### src/rtl/timer_arbiter_pkg.sv
// Shared types for the timer arbiter: FSM state and Timer owner encodings.
package timer_arbiter_pkg;

  localparam int unsigned TW_DEFAULT = 4;

  typedef enum logic [2:0] {
    ST_IDLE,
    ST_LOAD,
    ST_SETTLE,
    ST_RUN,
    ST_DONE,
    ST_RELEASE
  } state_t;

  typedef enum logic [1:0] {
    OWN_NONE,
    OWN_A,
    OWN_B
  } owner_t;

endpackage

### src/rtl/timer_arbiter.sv
// Shares one countdown Timer between a high-priority (A) and low-priority (B) requester.
// A may preempt B; expiry is routed back to the current owner as a done pulse.
module timer_arbiter
  import timer_arbiter_pkg::*;
#(
  parameter int unsigned TW = TW_DEFAULT
) (
  input  logic          clk,
  input  logic          rst,
  input  logic          req_a,
  input  logic [TW-1:0] val_a,
  input  logic          req_b,
  input  logic [TW-1:0] val_b,
  input  logic          expired,
  output logic          gnt_a,
  output logic          gnt_b,
  output logic          done_a,
  output logic          done_b,
  output logic          preempt_b,
  output logic          start_timer,
  output logic [TW-1:0] load_value,
  output logic          busy
);

  state_t        state, state_n;
  owner_t        owner, owner_n;
  logic [TW-1:0] load_n;
  logic          take_a, take_b, preempt_n;
  logic          owner_req, a_over_b, active_n;
  logic          gnt_a_n, gnt_b_n, done_a_n, done_b_n, start_n, busy_n;

  // State and every output are registered from the next-state decode.
  always_ff @(posedge clk) begin
    if (rst) begin
      state       <= ST_IDLE;
      owner       <= OWN_NONE;
      load_value  <= '0;
      gnt_a       <= 1'b0;
      gnt_b       <= 1'b0;
      done_a      <= 1'b0;
      done_b      <= 1'b0;
      preempt_b   <= 1'b0;
      start_timer <= 1'b0;
      busy        <= 1'b0;
    end else begin
      state       <= state_n;
      owner       <= owner_n;
      load_value  <= load_n;
      gnt_a       <= gnt_a_n;
      gnt_b       <= gnt_b_n;
      done_a      <= done_a_n;
      done_b      <= done_b_n;
      preempt_b   <= preempt_n;
      start_timer <= start_n;
      busy        <= busy_n;
    end
  end

  always_comb begin
    state_n   = state;
    owner_n   = owner;
    load_n    = load_value;
    take_a    = 1'b0;
    take_b    = 1'b0;
    preempt_n = 1'b0;
    owner_req = (owner == OWN_A) ? req_a : ((owner == OWN_B) ? req_b : 1'b0);
    a_over_b  = (owner == OWN_B) && req_a;

    case (state)
      ST_IDLE: begin
        if (req_a)      take_a = 1'b1;
        else if (req_b) take_b = 1'b1;
      end
      ST_LOAD: begin
        if (a_over_b) begin
          take_a    = 1'b1;
          preempt_n = 1'b1;
        end else if (load_value == '0) begin
          state_n = ST_DONE;
        end else begin
          state_n = ST_SETTLE;
        end
      end
      // expired is deliberately ignored here: it may still be high from the last interval
      ST_SETTLE: begin
        if (a_over_b) begin
          take_a    = 1'b1;
          preempt_n = 1'b1;
        end else if (!owner_req) begin
          state_n = ST_IDLE;
          owner_n = OWN_NONE;
        end else begin
          state_n = ST_RUN;
        end
      end
      ST_RUN: begin
        if (a_over_b) begin
          take_a    = 1'b1;
          preempt_n = 1'b1;
        end else if (!owner_req) begin
          state_n = ST_IDLE;
          owner_n = OWN_NONE;
        end else if (expired) begin
          state_n = ST_DONE;
        end
      end
      ST_DONE: state_n = ST_RELEASE;
      // B has already completed, so A takes over without a preempt pulse
      ST_RELEASE: begin
        if (a_over_b) begin
          take_a = 1'b1;
        end else if (!owner_req) begin
          state_n = ST_IDLE;
          owner_n = OWN_NONE;
        end
      end
      default: begin
        state_n = ST_IDLE;
        owner_n = OWN_NONE;
      end
    endcase

    if (take_a) begin
      state_n = ST_LOAD;
      owner_n = OWN_A;
      load_n  = val_a;
    end else if (take_b) begin
      state_n = ST_LOAD;
      owner_n = OWN_B;
      load_n  = val_b;
    end

    active_n = (state_n == ST_LOAD) || (state_n == ST_SETTLE) ||
               (state_n == ST_RUN)  || (state_n == ST_DONE);
    gnt_a_n  = active_n && (owner_n == OWN_A);
    gnt_b_n  = active_n && (owner_n == OWN_B);
    done_a_n = (state_n == ST_DONE) && (owner_n == OWN_A);
    done_b_n = (state_n == ST_DONE) && (owner_n == OWN_B);
    start_n  = (state_n == ST_LOAD);
    busy_n   = (state_n != ST_IDLE);
  end

endmodule

### config.mk
export PLATFORM = asap7
export DESIGN_NAME = timer_arbiter
export DESIGN_NICKNAME = d
export VERILOG_FILES = /design/src/rtl/timer_arbiter_pkg.sv /design/src/rtl/timer_arbiter.sv
export SDC_FILE = /design/constraint.sdc
export NUM_CORES = 1
export LEC_CHECK = 0
export BUFFER_PORTS_ARGS = -buffer_cell BUFx2_ASAP7_75t_R
export CAP_MARGIN = 20
export CORE_MARGIN = 1.5
export CORE_UTILIZATION = 54
export CORNER = TC
export DETAILED_ROUTE_END_ITERATION = 10
export PLACE_DENSITY = 0.9
export RECOVER_POWER = 25
export SYNTH_ARGS = -nofsm -noshare
export SYNTH_HDL_FRONTEND = slang
export SYNTH_SLANG_ARGS = --single-unit
### constraint.sdc
# times in ps, capacitances in fF
create_clock -name clk -period 300 [get_ports clk]
set_clock_uncertainty 5 [all_clocks]
set_input_delay 15 -clock clk [delete_from_list [all_inputs] [get_ports clk]]
set_output_delay 15 -clock clk [all_outputs]
set_load 1 [all_outputs]
==> flow_metrics.env, run 1 <==
export IMPL_nets=156
export IMPL_die_h_um=8.19
export IMPL_relSlewSlack_pct=73.4
export IMPL_htreeDepth=1
export IMPL_timing_final_ws_setup_ps=9.75
export IMPL_yosys_top_cells_area="DFFHQNx1, AO21x1, AND2x2"
export IMPL_wl_per_cell_um=1.67
export IMPL_netlist_area_sq_um=14.5
export IMPL_dr_wl_m4_um=25
export IMPL_drive_gt1_share_pct=48.2
export IMPL_vdd_drop_max_mv=4.22
export IMPL_synth_seq_cells=16
export IMPL_wl_m3_um=142
export IMPL_setup_viol=0
export IMPL_ys_types=32
export IMPL_vias=1134
export IMPL_insertion_delay_ps=43
export IMPL_cts_num_sinks=16
export IMPL_drc=0
export IMPL_synth_largest_area_cell="DFFHQNx1"
export IMPL_hold_violations=0
export IMPL_m2_length_um=109
export IMPL_dieArea_sq_um=67.0
export IMPL_io_pins=24
export IMPL_ctsResizeCount=0
export IMPL_root_buffer="BUFx2"
export IMPL_cp_required_ps=329
export IMPL_initial_core_util_pct=58.3
export IMPL_fin_crit_sh_pct=96.8
export IMPL_grt_max_degree=11
export IMPL_worst_pin_slew_ps=85.0
export IMPL_seq_area_frac_synth_pct=32.1
export IMPL_endpoint_kind="register"
export IMPL_drt_iter0_markers=13
export IMPL_cts_tree="done"
export IMPL_period_minus_slack_ps=290
export IMPL_numCtsBuffers=3
export IMPL_core_area_sq_um=24.9
export IMPL_row_count=18
export IMPL_avgSynthCellArea_sq_um=0.124
export IMPL_cp_arrival_ps=319
export IMPL_io_buffers=23
export IMPL_instances_no_fill=177
export IMPL_clk_pin_slew_worst_paths_ps=28
export IMPL_timing_hold_ws_ps=4.49
export IMPL_fill_cells=141
export IMPL_worst_setup_path_type="reg -> reg"
export IMPL_drv_slew=0
export IMPL_ant_nets=0
export IMPL_syn2layout_area_growth_pct=18.1
export IMPL_grt_pass1_wl_um=489
export IMPL_p_per_area_mw_per_mm2=10100
export IMPL_hp_class="in -> reg"
export IMPL_num_antenna_cells=0
export IMPL_wirelength_um=296
export IMPL_status="finished clean"
export IMPL_critPathMaxFanout=10
export IMPL_grt_pass1_vias=1089
export IMPL_die_w_um=8.19
export IMPL_start_kind="register"
export IMPL_leakage_nw=14.7
export IMPL_grt_overflow_total=0
export IMPL_dp_slack_ps=9.06
export IMPL_place_inst=173
export IMPL_fin_setup_tns_ps=0
export IMPL_synthCells=117
export IMPL_synth_warnings=1
export IMPL_first_pass_iters=2
export IMPL_fin_total_pwr_mw=0.173
export IMPL_clock_path_buffers=2
export IMPL_globalplace_congestion=0.499
export IMPL_synth_top_area_share_pct=32.1
export IMPL_fmax_ghz=3.45
export IMPL_syn_num_nets=130
export IMPL_vias_per_cell=6.41
export IMPL_rsz0062_at_grt="no"
export IMPL_track_usage_pct=5.48
export IMPL_max_cap_viol_count=0
export IMPL_hpwl_um=245
==> Yosys cell counts <==
cell,instances
INVx1,18
DFFHQNx1,16
AO21x1,10
AND2x2,9
NOR2x1,5
OA211x2,5
OA21x2,5
OR3x1,5
NAND2x1,4
OR2x2,4
AND3x1,3
AND4x2,3
AND3x2,2
AND4x1,2
AO211x2,2
AO21x2,2
AO31x2,2
AOI21x1,2
BUFx4f,2
INVx2,2
OR4x1,2
OR5x1,2
AND5x2,1
AO221x1,1
AOI211x1,1
BUFx2,1
BUFx5,1
BUFx6f,1
INVx4,1
NAND3x1,1
NOR3x1,1
OA31x2,1
==> final cells by class <==
cell class / instances / area, sq um / area share (%)
Sequential cell: 16 / 4.67 / 27.2
Timing Repair Buffer: 26 / 1.92 / 11.2
Clock buffer: 3 / 0.219 / 1.27
Multi-Input combinational cell: 75 / 8.31 / 48.4
Inverter: 21 / 0.991 / 5.78
Tap cell: 36 / 1.05 / 6.12
==> routing by layer <==
layer | track usage (%) | share of wire (%)
M7 | 0 | 0
M6 | 0 | 0
M5 | 2.58 | 6.1
M4 | 1.03 | 8.4
M3 | 11.3 | 48
M2 | 11.8 | 37
==> per-stage QoR <==
stage               util [%]  instance area [sq um]
floorplan                  -                   14.5
global placement        67.7                   16.9
detailed placement      67.7                   16.9
CTS                     68.8                   17.2
global route            68.8                   17.2
finish                  68.8                   17.2
==> path summary, 6_finish.rpt <==
| kind | startpoint | to | slack, ps | cells past startpoint |
|---|---|---|---|---|
| worst max-delay path | state[2] | gnt_a | 10 | 6 |
| worst min-delay path | rst | owner[1] | 4 | 3 |
| worst max register to register | state[2] | gnt_a | 10 | 6 |
| worst min register to register | state[2] | preempt_b | 82 | 1 |
==> cells in the final DEF, fill, tap and decap left out, types with 3 or more instances in the layout <==
| cell type | synthesis | final |
|---|---|---|
| BUFx2 | 1 | 27 |
| INVx1 | 18 | 18 |
| DFFHQNx1 | 16 | 16 |
| AO21x1 | 10 | 10 |
| AND2x2 | 9 | 9 |
| OA21x2 | 5 | 5 |
| OR3x1 | 5 | 5 |
| NOR2x1 | 5 | 5 |
| OA211x2 | 5 | 5 |
| NAND2x1 | 4 | 4 |
| OR2x2 | 4 | 4 |
| AND4x2 | 3 | 3 |
| AND3x1 | 3 | 3 |
==> cells by family after synthesis <==
| family | count (synthesis) | share of synthesized area [%] |
|---|---|---|
| AND/OR/NAND/NOR | 44 | 30.5 |
| AO/OA/AOI/OAI | 31 | 26.7 |
| flip-flops | 16 | 32.1 |
| buffers and inverters | 26 | 10.7 |
==> critical path, cell delays in order, from the launching register on <==
cell and delay [ps]:
DFFHQNx1 90, INVx2 28, OR4x1 43, AO211x2 28, AO31x2 25, NAND3x1 23
AND4x2 38
==> state kept, by name (all words and copies together) (netlist names) <==
name	flops
busy	1
done_a	1
done_b	1
gnt_a	1
gnt_b	1
load_value	4
owner	2
preempt_b	1
start_timer	1
state	3
==> where the power goes <==
group	switching [mW]	total [mW]	internal (mW)
Clock	0.0191	0.0295	0.0104
Combinational	0.0325	0.0637	0.0312
Sequential	0.00542	0.0794	0.0740
==> repair_timing <==
action	CTS	global route
setup buffers	0	0
hold buffers	1	0
endpoints found under the hold margin	4	0
(Power assumes the default switching activity.)
==> inputs of run 2 (changes only) <==
Settings changed: CORE_MARGIN 1.5 to not set, PLACE_DENSITY 0.9 to 0.8.
==> run 2 against run 1 <==
Clock-buffer cell count up 1; combinational power shrank 0.6%; critical path type unchanged; total power increased by 3.9%; largest cell class unchanged.
==> flow_metrics.env, run 2 (synthesis gave the netlist of run 1 again) <==
export IMPL_grt_pass1_vias=1090
export IMPL_htreeDepth=1
export IMPL_endpoint_kind="register"
export IMPL_use_m2_pct=13.7
export IMPL_hp_class="in -> reg"
export IMPL_rsz0062_at_grt="no"
export IMPL_syn2layout_area_growth_pct=19.5
export IMPL_ant_nets=0
export IMPL_fin_crit_sh_pct=96.9
export IMPL_cp_arrival_ps=321
export IMPL_io_buffers=23
export IMPL_p_sw_mw=0.0573
export IMPL_clockPowerShare_pct=20.3
export IMPL_core_area_sq_um=24.9
export IMPL_insertion_delay_ps=44
export IMPL_ctsResizeCount=0
export IMPL_fin_setup_tns_ps=0
export IMPL_relSlewSlack_pct=72.9
export IMPL_p_sw_share_pct=32.0
export IMPL_combPwrFrac_pct=35.3
export IMPL_drive_gt1_share_pct=49.0
export IMPL_status="finished clean"
export IMPL_hpwl_um=225
export IMPL_busiest_layer="M3"
export IMPL_num_antenna_cells=0
export IMPL_start_kind="register"
export IMPL_p_per_area_mw_per_mm2=10300
export IMPL_die_h_um=7.19
export IMPL_period_minus_slack_ps=291
export IMPL_grt_max_degree=11
export IMPL_reg2reg_slack_ps=9
export IMPL_intPower_mw=0.122
export IMPL_holdPathEnd="state[0]"
export IMPL_regMostFlops="load_value"
export IMPL_r2r_start="state[2]"
export IMPL_worstReg2RegEnd="gnt_a"
export IMPL_nets=157
export IMPL_reg_top3="load_value: 4 flops, state: 3 flops, owner: 2 flops"
export IMPL_stdcell_area_sq_um=17.4
export IMPL_max_cap_viol_count=0
export IMPL_vias=1101
export IMPL_first_pass_iters=2
export IMPL_worst_pin_slew_ps=86.7
export IMPL_use_m3_pct=13.9
export IMPL_final_common_cell="BUFx2"
export IMPL_clock_path_buffers=2
export IMPL_fmax_ghz=3.44
export IMPL_grt_overflow_total=0
export IMPL_drv_slew=0
export IMPL_initial_core_util_pct=58.3
export IMPL_root_buffer="BUFx2"
export IMPL_die_w_um=7.19
export IMPL_dieArea_sq_um=51.7
export IMPL_vias_per_cell=6.15
export IMPL_hold_violations=0
export IMPL_worst_r2r_cell_count=6
export IMPL_wirelength_um=264
export IMPL_vdd_drop_max_mv=5.06
export IMPL_largest_reg_flops=4
export IMPL_whs_path_depth=3
export IMPL_hold_start="rst"
export IMPL_leakage_nw=15.0
export IMPL_globalplace_congestion=0.512
export IMPL_worst_setup_path_type="reg -> reg"
export IMPL_clk_pin_slew_worst_paths_ps=29
export IMPL_p_seq_share_pct=44.4
export IMPL_grt_pass1_wl_um=438
export IMPL_fill_cells=135
export IMPL_cts_num_sinks=16
export IMPL_drc=0
export IMPL_drt_iter0_markers=3
export IMPL_setup_viol=0
export IMPL_grt_use_m4_pct=1.56
export IMPL_critPathMaxFanout=10
export IMPL_track_usage_pct=6.72
export IMPL_place_area_sq_um=17.0
export IMPL_wl_per_cell_um=1.47
export IMPL_cp_required_ps=330
export IMPL_timing_hold_ws_ps=1.72
export IMPL_row_count=18
export IMPL_cts_tree="done"
export IMPL_numCtsBuffers=3
export IMPL_final_cell_mix="BUFx2, INVx1, DFFHQNx1"
export IMPL_io_pins=24
[run 2: cell count changes in the layout (fill, tap and decap cells not counted)]
cell	before	now
BUFx4f	0	1
BUFx3	2	3
[run 2: worst max-delay path, cell delays in order (launching register included)]
cell and delay, ps:
DFFHQNx1 91, INVx2 28, OR4x1 43, AO211x2 28, AO31x2 25, NAND3x1 23, AND4x2 38
[run 2: cell type report]
| class | instances | area, sq um | area share, % |
|---|---|---|---|
| sequential | 16 | 4.67 | 26.9 |
| multi-input combinational | 75 | 8.31 | 47.9 |
| clock buffer | 4 | 0.335 | 1.93 |
| timing repair buffer | 27 | 2.01 | 11.6 |
| inverter | 21 | 0.991 | 5.71 |
| tap | 36 | 1.05 | 6.05 |
[run 2: power groups by stage]
stage / clock [mW] / combinational, mW / sequential, mW
2_1_floorplan: 0 / 0.0527 / 0.0801
3_3_place_gp: 0 / 0.0626 / 0.0820
3_5_place_dp: 0 / 0.0631 / 0.0822
4_1_cts: 0.0369 / 0.0634 / 0.0795
5_1_grt: 0.0391 / 0.0662 / 0.0799
6_report: 0.0365 / 0.0633 / 0.0796
[run 2: timing repair]
action / CTS / global route
hold endpoints to repair: 4 / 0
setup buffers: 0 / 0
hold buffers: 1 / 0
[run 2: worst max path at each step]
stage | start | end | slack (ps)
after floorplan | owner[1] | gnt_a | 22
after global placement | state[2] | gnt_a | 16
after detailed placement | state[2] | gnt_a | 10
after CTS | state[2] | gnt_a | 13
after global routing | state[2] | gnt_a | 2
final | state[2] | gnt_a | 9
[run 2: routing by layer]
layer / wire [um] / up-vias
M1: - / 455
M2: 91 / 553
M3: 127 / 74
M4: 29 / 19
M5: 15 / 0
M6: 0 / 0
M7: 0 / -
[run 2: metrics by stage]
| stage | util, % | total power [mW] | setup slack [ps] | cells |
|---|---|---|---|---|
| global route | 69.6 | 0.185 | 2.41 | 179 |
| detailed placement | 68.0 | 0.145 | 10.2 | 174 |
| global placement | 68.0 | 0.145 | 15.6 | 174 |
| CTS | 69.6 | 0.180 | 13.2 | 179 |
| finish | 69.6 | 0.179 | 9.42 | 179 |
| floorplan | - | 0.133 | 22.3 | 117 |
